==> src/rtl/keypad_scanner.sv <==
// 4x4 matrix keypad scanner: drives columns one-hot low, debounces row activity,
// and emits one key code with a single-cycle strobe per physical press.
//
// state       | meaning
// ------------|------------------------------------------------------------
// SCAN        | rotate columns, sample rows on the last dwell cycle
// DEB_PRESS   | column held, rows must stay equal to the captured pattern
// PRESSED     | one cycle after the accept edge; strobe is high here
// DEB_RELEASE | column held until rows read all-high long enough
module keypad_scanner #(
    parameter int SCAN_TICKS     = 27000,
    parameter int DEBOUNCE_TICKS = 270000
) (
    input  logic       clk,
    input  logic       rst,
    input  logic [3:0] filas,
    output logic [3:0] columnas,
    output logic [3:0] tecla,
    output logic       tecla_valida,
    output logic       tecla_presionada
);

    localparam int SW = $clog2(SCAN_TICKS);
    localparam int DW = $clog2(DEBOUNCE_TICKS);
    localparam logic [SW-1:0] SCAN_LAST = SW'(SCAN_TICKS - 1);
    localparam logic [DW-1:0] DEB_LAST  = DW'(DEBOUNCE_TICKS - 1);
    localparam logic [3:0]    ROWS_IDLE = 4'hF;

    typedef enum logic [1:0] {
        SCAN        = 2'd0,
        DEB_PRESS   = 2'd1,
        PRESSED     = 2'd2,
        DEB_RELEASE = 2'd3
    } state_t;

    logic [3:0]    filas_m_q;
    logic [3:0]    filas_s_q;

    state_t        state_q, state_d;
    logic [1:0]    col_q, col_d;
    logic [SW-1:0] dwell_q, dwell_d;
    logic [DW-1:0] deb_q, deb_d;
    logic [3:0]    patron_q, patron_d;
    logic [3:0]    columnas_q, columnas_d;
    logic [3:0]    tecla_q, tecla_d;
    logic          valida_q, valida_d;
    logic          presionada_q, presionada_d;

    // Lowest-index low row wins when several rows are pulled down.
    function automatic logic [1:0] low_row(input logic [3:0] p);
        logic [1:0] r;
        if (!p[0])      r = 2'd0;
        else if (!p[1]) r = 2'd1;
        else if (!p[2]) r = 2'd2;
        else            r = 2'd3;
        return r;
    endfunction

    function automatic logic [3:0] key_code(input logic [1:0] row, input logic [1:0] col);
        logic [3:0] k;
        case ({row, col})
            4'h0:    k = 4'h1;
            4'h1:    k = 4'h2;
            4'h2:    k = 4'h3;
            4'h3:    k = 4'hA;
            4'h4:    k = 4'h4;
            4'h5:    k = 4'h5;
            4'h6:    k = 4'h6;
            4'h7:    k = 4'hB;
            4'h8:    k = 4'h7;
            4'h9:    k = 4'h8;
            4'hA:    k = 4'h9;
            4'hB:    k = 4'hC;
            4'hC:    k = 4'hE;
            4'hD:    k = 4'h0;
            4'hE:    k = 4'hF;
            default: k = 4'hD;
        endcase
        return k;
    endfunction

    always_ff @(posedge clk or negedge rst) begin
        if (!rst) begin
            filas_m_q <= ROWS_IDLE;
            filas_s_q <= ROWS_IDLE;
        end else begin
            filas_m_q <= filas;
            filas_s_q <= filas_m_q;
        end
    end

    always_ff @(posedge clk or negedge rst) begin
        if (!rst) begin
            state_q      <= SCAN;
            col_q        <= 2'd0;
            dwell_q      <= '0;
            deb_q        <= '0;
            patron_q     <= ROWS_IDLE;
            columnas_q   <= 4'b1110;
            tecla_q      <= 4'h0;
            valida_q     <= 1'b0;
            presionada_q <= 1'b0;
        end else begin
            state_q      <= state_d;
            col_q        <= col_d;
            dwell_q      <= dwell_d;
            deb_q        <= deb_d;
            patron_q     <= patron_d;
            columnas_q   <= columnas_d;
            tecla_q      <= tecla_d;
            valida_q     <= valida_d;
            presionada_q <= presionada_d;
        end
    end

    always_comb begin
        state_d      = state_q;
        col_d        = col_q;
        dwell_d      = dwell_q;
        deb_d        = deb_q;
        patron_d     = patron_q;
        tecla_d      = tecla_q;
        valida_d     = 1'b0;
        presionada_d = presionada_q;

        case (state_q)
            SCAN: begin
                if (dwell_q == SCAN_LAST) begin
                    dwell_d = '0;
                    if (filas_s_q == ROWS_IDLE) begin
                        col_d = col_q + 2'd1;
                    end else begin
                        patron_d = filas_s_q;
                        deb_d    = '0;
                        state_d  = DEB_PRESS;
                    end
                end else begin
                    dwell_d = dwell_q + SW'(1);
                end
            end

            DEB_PRESS: begin
                if (filas_s_q == patron_q) begin
                    if (deb_q == DEB_LAST) begin
                        // Outputs are registered on entry so the strobe lands in PRESSED.
                        state_d      = PRESSED;
                        deb_d        = '0;
                        tecla_d      = key_code(low_row(patron_q), col_q);
                        valida_d     = 1'b1;
                        presionada_d = 1'b1;
                    end else begin
                        deb_d = deb_q + DW'(1);
                    end
                end else if (filas_s_q == ROWS_IDLE) begin
                    state_d = SCAN;
                    col_d   = col_q + 2'd1;
                    dwell_d = '0;
                    deb_d   = '0;
                end else begin
                    patron_d = filas_s_q;
                    deb_d    = '0;
                end
            end

            PRESSED: begin
                state_d = DEB_RELEASE;
                deb_d   = '0;
            end

            DEB_RELEASE: begin
                if (filas_s_q == ROWS_IDLE) begin
                    if (deb_q == DEB_LAST) begin
                        state_d      = SCAN;
                        col_d        = col_q + 2'd1;
                        dwell_d      = '0;
                        deb_d        = '0;
                        presionada_d = 1'b0;
                    end else begin
                        deb_d = deb_q + DW'(1);
                    end
                end else begin
                    deb_d = '0;
                end
            end

            default: begin
                state_d = SCAN;
                dwell_d = '0;
                deb_d   = '0;
            end
        endcase

        columnas_d = ~(4'b0001 << col_d);
    end

    assign columnas         = columnas_q;
    assign tecla            = tecla_q;
    assign tecla_valida     = valida_q;
    assign tecla_presionada = presionada_q;

endmodule

==> config.mk <==
export PLATFORM = asap7
export DESIGN_NAME = keypad_scanner
export DESIGN_NICKNAME = d
export VERILOG_FILES = /design/src/rtl/keypad_scanner.sv
export SDC_FILE = /design/constraint.sdc
export NUM_CORES = 1
export LEC_CHECK = 0
export BUFFER_PORTS_ARGS = -buffer_cell BUFx2_ASAP7_75t_R
export CAP_MARGIN = 20
export CELL_PAD_IN_SITES_DETAIL_PLACEMENT = 0
export CELL_PAD_IN_SITES_GLOBAL_PLACEMENT = 1
export CORE_AREA = 1.5 1.5 13.9 9.2
export CORNER = BC
export CTS_CLUSTER_SIZE = 16
export DETAILED_ROUTE_END_ITERATION = 16
export DIE_AREA = 0 0 15.4 10.7
export GPL_TIMING_DRIVEN = 0
export MAX_ROUTING_LAYER = M5
export PLACE_DENSITY_LB_ADDON = 0.1
export SLEW_MARGIN = 20
export SYNTH_ARGS = -nofsm -noshare
export SYNTH_HDL_FRONTEND = slang
export SYNTH_SLANG_ARGS = --single-unit
==> constraint.sdc <==
# times in ps, capacitances in fF
create_clock -name clk -period 480 [get_ports clk]
set_input_delay 48 -clock clk [delete_from_list [all_inputs] [get_ports clk]]
set_output_delay 48 -clock clk [all_outputs]
set_load 1 [all_outputs]
==> flow_summary.json, run 1 <==
{
  "status": "finished, final reports clean",
  "core_um2": 93.5,
  "cts_tree": "done",
  "ys_seq_area_frac": 0.466,
  "synth.avg_cell_area_um2": 0.144,
  "yosysUniqueCellTypes": 28,
  "die_x_um": 15.4,
  "worst_pin_slew_ps": 232,
  "grt_pass1_vias": 3035,
  "postCtsSetupRepairBufs": 0,
  "cts_max_path_buffers": 2,
  "synth_xor_area_frac": 0.0427,
  "vias": 3420,
  "leakage_uw": 0.0288,
  "portBuffers": 15,
  "power_density_nw_per_um2": 4910,
  "yosys.area_share.adder": 0,
  "yosys_warnings": 1,
  "hold_depth": 2,
  "core.rowCount": 28,
  "rr_worst_depth": 7,
  "htreeDepth": 3,
  "arrival_ps": 314,
  "post-route-util": 0.600,
  "start_util": 0.523,
  "synth_area_leader_cell": "DFFASRHQNx1",
  "synth_simple_gate_area_frac": 0.247,
  "setup_viol": 0,
  "period_needed_ps": 282,
  "synth_compound_area_frac": 0.188,
  "viasPerCell": 7.01,
  "cp-start-kind": "flip-flop",
  "syn2layout_area_growth_pct": 14.8,
  "final_cells": 488,
  "antenna_left": 0,
  "clock-root-buffer": "BUFx4",
  "gp_congestion": 0.569,
  "pin_count": 16,
  "grt_usage": 0.0902,
  "fin_crit_sh": 0.587,
  "dieArea_um2": 165,
  "synth_comb_area_leader": "simple AND/OR/NAND/NOR gates",
  "drt_iter0_drc": 112,
  "hold_path.class": "primary input to flip-flop",
  "wl_um": 887,
  "drtPass1Iterations": 3,
  "grt-ovfl-total": 0,
  "grt_pass1_wl_um": 1470,
  "rsz0062_at_grt": "false",
  "insertion_delay_ps": 47,
  "clkSinkCount": 60,
  "worstSetupEndpointType": "flip-flop",
  "max_freq_mhz": 3550,
  "cp_max_fo": 10,
  "drv_slew": 0,
  "synth_top_area_frac": 0.466,
  "dp_hpwl_um": 640,
  "finalHoldViolations": 0,
  "maxCapViolCount": 0,
  "routedWlPerCell_um": 1.82,
  "ir_worst_vdd_v": 0.00151,
  "fin_nets": 434,
  "fin_tns_setup_ps": 0,
  "ys_top_cells_by_area": "DFFASRHQNx1, OR3x1, OAI21x1",
  "crit_type": "flip-flop to flip-flop",
  "crit_required_ps": 512,
  "synth_area_um2": 48.9,
  "n_antenna_cell": 0,
  "path_clk_slew_ps": 16,
  "die-height_um": 10.7,
  "yosys_register_bits": 60,
  "finalClockSkew_ps": 3.16,
  "slew_headroom": 0.276,
  "drc": 0,
  "grt_start_max_net_pins": 61,
  "numCtsBuffers": 9,
  "dp.cells": 469,
  "drive_gt1_frac": 0.250,
  "synthCells": 339
}
## through the flow
stage	worst slack [ps]	hold WS [ps]	area [um2]	power [uW]
after floorplan	223	22.2	51.4	127
after global placement	205	30.9	54.2	132
after detailed placement	204	31.2	54.2	132
after CTS	200	10.2	56.1	277
after global routing	193	8.61	56.1	284
final	198	11.8	56.1	275
## critical path, cell delays in order (launching register included)
cell	delay, ps
DFFASRHQNx1	59
OR4x1	31
OR5x1	45
OA31x2	32
BUFx2	33
OR4x1	34
NAND2x1	10
AND3x1	19
## layout by cell type (no fill, tap or decap)
master       synthesis  routed
DFFASRHQNx1         60      60
TIEHIx1              1      60
INVx1               39      39
BUFx2               13      33
OR3x1               26      26
OAI21x1             19      19
AO21x1              18      18
NAND2x1             17      17
OA21x2              17      17
AND3x1              17      17
OR4x1               16      16
AOI21x1             16      16
AND2x2              13      13
NOR2x1              12      12
OR5x1                9       9
AND4x1               9       9
BUFx4                0       9
OR2x2                8       8
XOR2x2               7       7
XNOR2x2              6       6
OA211x2              5       5
OA31x2               2       2
AND5x1               2       2
AO221x1              2       2
INVx4                0       2
OAI22x1              1       1
OR3x2                1       1
OA22x2               1       1
BUFx3                1       1
AOI211x1             1       1
BUFx8                0       1
INVx3                0       1
BUFx12               0       1
## worst paths after layout
path | from | endpoint | slack [ps]
max in group asynchronous | rst | filas_m_q[2]$_DFF_PN1_ | 342
hold / removal | filas[3] | filas_m_q[3]$_DFF_PN1_ | 12
hold reg to reg | filas_m_q[1]$_DFF_PN1_ | filas_s_q[1]$_DFF_PN1_ | 29
min in group asynchronous | rst | dwell_q[11]$_DFFE_PN0P_ | 40
setup reg to reg | dwell_q[5]$_DFFE_PN0P_ | deb_q[12]$_DFFE_PN0P_ | 198
setup / recovery | dwell_q[5]$_DFFE_PN0P_ | deb_q[12]$_DFFE_PN0P_ | 198
## synth_stat cells (all sizes together)
| master | count |
|---|---|
| DFFASRHQN | 60 |
| INV | 39 |
| OR3 | 27 |
| OAI21 | 19 |
| AO21 | 18 |
| AND3 | 17 |
| NAND2 | 17 |
| OA21 | 17 |
| AOI21 | 16 |
| OR4 | 16 |
| BUF | 14 |
| AND2 | 13 |
| NOR2 | 12 |
| AND4 | 9 |
| OR5 | 9 |
| OR2 | 8 |
| XOR2 | 7 |
| XNOR2 | 6 |
| OA211 | 5 |
| AND5 | 2 |
| AO221 | 2 |
| OA31 | 2 |
| AOI211 | 1 |
| OA22 | 1 |
| OAI22 | 1 |
| TIEHI | 1 |
## final cells by class
cell class                      count  area, um2
Clock buffer                       12       1.40
Tie cell                           60       2.62
Fill cell                         527       37.4
Timing Repair Buffer               19       1.39
Inverter                           39       1.71
Tap cell                           56       1.63
Sequential cell                    60       22.7
Clock inverter                      3      0.248
Buffer                             14       1.04
Multi-Input combinational cell    225       23.3
## metal layers
metal  track usage  wire [um]
M2           0.183        429
M4          0.0253         63
M7               -          0
M6               -          0
M3           0.116        379
M5          0.0157         14
## power by group
part	switching, uW	internal (uW)
logic	9.91	3.67
registers	1.26	115
clock network	71.5	74.1
total	82.7	193
## cells by family (layout without fill, tap and decap cells)
group           Yosys count  after routing
simple gates            130            130
other cells               1             60
xor+xnor                 13             13
buf+inv                  53             87
compound gates           82             82
flops                    60             60
## flip-flops by register name (all words and copies together) (netlist names)
register	flops
columnas	4
state_q	2
tecla	4
tecla_presionada	1
filas_s_q	4
deb_q	19
patron_q	4
filas_m_q	4
tecla_valida	1
dwell_q	15
col_q	2
## timing repair
action	CTS	global route
hold endpoints to repair	4	0
hold buffers	4	0
endpoints found under the setup margin	0	0
gates resized for setup	0	0
No activity file was read; power rests on OpenSTA's default activity.
==> inputs of run 2 (changes only) <==
--- a/config.mk
+++ b/config.mk
@@ -9,11 +9,11 @@
 export CAP_MARGIN = 20
 export CELL_PAD_IN_SITES_DETAIL_PLACEMENT = 0
 export CELL_PAD_IN_SITES_GLOBAL_PLACEMENT = 1
-export CORE_AREA = 1.5 1.5 13.9 9.2
+export CORE_AREA = 1.5 1.5 14.4 9.5
 export CORNER = BC
 export CTS_CLUSTER_SIZE = 16
 export DETAILED_ROUTE_END_ITERATION = 16
-export DIE_AREA = 0 0 15.4 10.7
+export DIE_AREA = 0 0 15.9 11
 export GPL_TIMING_DRIVEN = 0
 export MAX_ROUTING_LAYER = M5
 export PLACE_DENSITY_LB_ADDON = 0.1
==> constraint.sdc (replaced) <==
# times in ps, capacitances in fF
create_clock -name clk -period 300 [get_ports clk]
set_input_delay 30 -clock clk [delete_from_list [all_inputs] [get_ports clk]]
set_output_delay 30 -clock clk [all_outputs]
set_load 1 [all_outputs]
==> flow_summary.json, run 2 (synthesized netlist as in run 1, its figures left out) <==
{
  "rr_worst_depth": 7,
  "finalClockSkew_ps": 3.19,
  "drtPass1Iterations": 3,
  "whs_ps": 5.50,
  "numCtsBuffers": 9,
  "hold_path.class": "primary input to flip-flop",
  "grt_pass1_wl_um": 1470,
  "gp_congestion": 0.569,
  "core_um2": 101,
  "largest_reg_flops": 19,
  "worst_pin_slew_ps": 228,
  "largest_registers": "deb_q: 19 flops, dwell_q: 15 flops",
  "clock-root-buffer": "BUFx4",
  "cp_max_fo": 10,
  "drt_iter0_drc": 81,
  "multi_input_area_um2": 23.3,
  "drv_slew": 0,
  "clkSinkCount": 60,
  "fin_tns_setup_ps": 0,
  "crit_path_start": "deb_q[0]$_DFFE_PN0P_",
  "rr_startpoint": "deb_q[0]$_DFFE_PN0P_",
  "cp-start-kind": "flip-flop",
  "wl_um": 883,
  "regToRegSetupSlack_ps": 21,
  "final_cell_mix": "DFFASRHQNx1, TIEHIx1, INVx1",
  "arrival_ps": 311,
  "period_needed_ps": 279,
  "drive_gt1_frac": 0.255,
  "grt_usage": 0.0847,
  "endpoint": "dwell_q[12]$_DFFE_PN0P_",
  "crit_type": "flip-flop to flip-flop",
  "syn2layout_area_growth_pct": 15.9,
  "portBuffers": 15,
  "timing.rr.end": "dwell_q[12]$_DFFE_PN0P_",
  "die-height_um": 11,
  "leakage_uw": 0.0292,
  "maxCapViolCount": 0,
  "dieArea_um2": 175,
  "core.rowCount": 29,
  "grt_start_max_net_pins": 61,
  "n_antenna_cell": 0,
  "fin_nets": 438,
  "postCtsSetupRepairBufs": 0,
  "insertion_delay_ps": 46,
  "grt_pass1_vias": 3082,
  "routedWlPerCell_um": 1.79,
  "cts_tree": "done",
  "max_freq_mhz": 3590,
  "crit_required_ps": 333,
  "viasPerCell": 6.85,
  "htreeDepth": 3,
  "path_clk_slew_ps": 16,
  "slew_headroom": 0.287,
  "start_util": 0.486,
  "status": "finished, final reports clean",
  "grt-ovfl-total": 0,
  "nFillCells": 562,
  "die_x_um": 15.9,
  "power_density_nw_per_um2": 8200,
  "ir_worst_vdd_v": 0.00271,
  "worstSetupEndpointType": "flip-flop",
  "rsz0062_at_grt": "false",
  "post_cts_resized": 0,
  "regMostFlops": "deb_q",
  "finalHoldViolations": 0,
  "setup_viol": 0,
  "fin_crit_sh": 0.928,
  "drc": 0,
  "hold_buffers": 8,
  "vias": 3377,
  "cts_max_path_buffers": 2,
  "regArea_um2": 22.7,
  "dp_hpwl_um": 637,
  "pin_count": 16,
  "antenna_left": 0
}
run 2: through the flow:
step | power, uW | cells | area, um2 | utilization | setup WS, ps
global placement | 211 | 471 | 54.2 | 0.539 | 25.9
CTS | 468 | 493 | 56.6 | 0.563 | 23.5
finish | 464 | 493 | 56.6 | 0.563 | 21.5
global route | 479 | 493 | 56.6 | 0.563 | 12.4
detailed placement | 211 | 471 | 54.2 | 0.539 | 25.3
floorplan | 203 | 398 | 51.4 | - | 43.2
run 2: metal layers:
metal	global-route usage	part of all wire	routed length [um]	vias to the layer above
M6	-	0	0	0
M5	0.0120	0.014	12	0
M7	-	0	0	-
M4	0.0223	0.065	57	13
M3	0.113	0.45	398	127
M1	-	-	-	1313
M2	0.173	0.47	415	1924
run 2: report_power, final:
part	internal, uW	total (uW)	switching (uW)
clock network	143	256	113
logic	6.74	22.9	16.1
registers	184	186	2.05
total	334	464	131
run 2: layout make-up:
class                   count  area share
plain buffers              14      0.0183
clock buffers              12      0.0286
clock inverters             2     0.00335
inverters                  39      0.0301
multi-input cells         225       0.412
flip-flops and latches     60       0.402
well taps                  58      0.0299
tie cells                  60      0.0464
repair buffers             23      0.0296
run 2: critical path, stage by stage (launching register included):
cell         delay, ps
DFFASRHQNx1         57
OR4x1               43
OR5x1               42
OR3x2               32
OA21x2              25
BUFx3               24
OR4x1               29
AOI21x1              9
run 2: worst min path at each step:
stage / slack, ps / from / cells after the start / endpoint
2_1_floorplan: 4 / rst / 0 / columnas[1]$_DFF_PN1_
3_3_place_gp: 31 / filas_m_q[0]$_DFF_PN1_ / 1 / filas_s_q[0]$_DFF_PN1_
3_5_place_dp: 31 / filas[0] / 1 / filas_m_q[0]$_DFF_PN1_
4_1_cts: 4 / filas[0] / 3 / filas_m_q[0]$_DFF_PN1_
5_1_grt: 2 / filas[2] / 3 / filas_m_q[2]$_DFF_PN1_
6_report: 6 / filas[1] / 3 / filas_m_q[1]$_DFF_PN1_
==> inputs of run 3 (changes only) <==
--- a/config.mk
+++ b/config.mk
@@ -15,6 +15,7 @@
 export DETAILED_ROUTE_END_ITERATION = 16
 export DIE_AREA = 0 0 15.9 11
 export GPL_TIMING_DRIVEN = 0
+export HOLD_SLACK_MARGIN = 8.0
 export MAX_ROUTING_LAYER = M5
 export PLACE_DENSITY_LB_ADDON = 0.1
 export SLEW_MARGIN = 20
==> flow_summary.json, run 3 (synthesized netlist as in run 1, its figures left out) <==
{
  "drt_iter0_drc": 95,
  "drtPass1Iterations": 3,
  "antenna_left": 0,
  "grt_start_max_net_pins": 61,
  "period_needed_ps": 278,
  "nFillCells": 555,
  "maxCapViolCount": 0,
  "crit_required_ps": 333,
  "portBuffers": 15,
  "crit_type": "flip-flop to flip-flop",
  "dp.cells": 471,
  "largest_reg_flops": 19,
  "dp_hpwl_um": 637,
  "status": "finished, final reports clean",
  "grt_usage": 0.0860,
  "drive_gt1_frac": 0.262,
  "wl_um": 897,
  "die-height_um": 11,
  "routedWlPerCell_um": 1.80,
  "layout_setup_ws_ps": 22.3,
  "whs_ps": 17.4,
  "finalHoldViolations": 0,
  "start_util": 0.486,
  "hold_path.class": "primary input to flip-flop",
  "core.rowCount": 29,
  "die_x_um": 15.9,
  "worst_pin_slew_ps": 231,
  "numCtsBuffers": 9,
  "viasPerCell": 6.85,
  "arrival_ps": 310,
  "pin_count": 16,
  "finalClockSkew_ps": 3.26,
  "dieArea_um2": 175,
  "grt-ovfl-total": 0,
  "setup_viol": 0,
  "final_cell_mix": "DFFASRHQNx1, TIEHIx1, BUFx2",
  "power_density_nw_per_um2": 8190,
  "ir_worst_vdd_v": 0.00271,
  "gp_congestion": 0.569,
  "clock-root-buffer": "BUFx4",
  "final_cells": 497,
  "slew_headroom": 0.278,
  "n_antenna_cell": 0,
  "core_um2": 101,
  "rsz0062_at_grt": "false",
  "drv_slew": 0,
  "cp_max_fo": 10,
  "grt_pass1_vias": 3135,
  "drc": 0,
  "grt_pass1_wl_um": 1500,
  "largest_registers": "deb_q: 19 flops, dwell_q: 15 flops",
  "path_clk_slew_ps": 16,
  "cp-start-kind": "flip-flop",
  "worstSetupEndpointType": "flip-flop",
  "leakage_uw": 0.0293,
  "dp_slack_ps": 25.3,
  "htreeDepth": 3,
  "cts_max_path_buffers": 2,
  "insertion_delay_ps": 46,
  "fin_tns_setup_ps": 0,
  "regMostFlops": "deb_q",
  "clkSinkCount": 60,
  "max_freq_mhz": 3600,
  "cts_tree": "done",
  "fin_nets": 442,
  "vias": 3403,
  "fin_crit_sh": 0.926,
  "syn2layout_area_growth_pct": 16.5
}
==> run 3: changes by cell type in the layout (fill, tap and decap cells not counted), sizes merged <==
cell | previous run | this run
BUF | 49 | 53
==> run 3: worst paths after layout <==
path,from,end,slack [ps],cells past startpoint
setup / recovery,deb_q[0]$_DFFE_PN0P_,dwell_q[12]$_DFFE_PN0P_,22,7
hold / removal,filas[0],filas_m_q[0]$_DFF_PN1_,17,4
setup reg to reg,deb_q[0]$_DFFE_PN0P_,dwell_q[12]$_DFFE_PN0P_,22,7
hold reg to reg,filas_m_q[2]$_DFF_PN1_,filas_s_q[2]$_DFF_PN1_,31,1
max in group asynchronous,rst,filas_m_q[3]$_DFF_PN1_,180,1
min in group asynchronous,rst,deb_q[15]$_DFFE_PN0P_,23,1
==> run 3: where the power goes <==
part	internal, uW	switching [uW]	leakage [uW]	total, uW
Clock	143	113	0.00152	256
Combinational	7.60	16.5	0.0215	24.1
Sequential	184	2.05	0.00631	186
==> run 3: what timing repair did <==
item / in CTS / in global routing
gates resized for setup: 0 / 0
setup buffers: 0 / 0
setup endpoints to repair: 0 / 0
endpoints found under the hold margin: 4 / 0
hold buffers: 12 / 0
==> run 3: cell type report <==
cell class                      count  area, um2  share of cell area
Tie cell                           60       2.62              0.0461
Clock inverter                      2      0.190             0.00333
Inverter                           39       1.71              0.0300
Buffer                             14       1.04              0.0182
Multi-Input combinational cell    225       23.3               0.410
Clock buffer                       12       1.62              0.0284
Tap cell                           58       1.69              0.0297
Sequential cell                    60       22.7               0.400
Timing Repair Buffer               27       1.97              0.0346
==> run 3: through the flow <==
| stage | instance area (um2) | utilization | total power (uW) |
|---|---|---|---|
| after global routing | 56.9 | 0.565 | 481 |
| after floorplan | 51.4 | - | 203 |
| final | 56.9 | 0.565 | 466 |
| after CTS | 56.9 | 0.565 | 469 |
| after detailed placement | 54.2 | 0.539 | 211 |
| after global placement | 54.2 | 0.539 | 211 |
==> run 3: worst max-delay path, cell delays in order (launching register included) <==
cell and delay [ps]:
DFFASRHQNx1 58, OR4x1 43, OR5x1 41, OR3x2 32
OA21x2 26, BUFx3 24, OR4x1 29, AOI21x1 9
==> run 3: metal layers <==
metal  track usage  routed length [um]
M2           0.174                 418
M3           0.116                 408
M4          0.0228                  57
M5          0.0120                  13
M6               -                   0
M7               -                   0
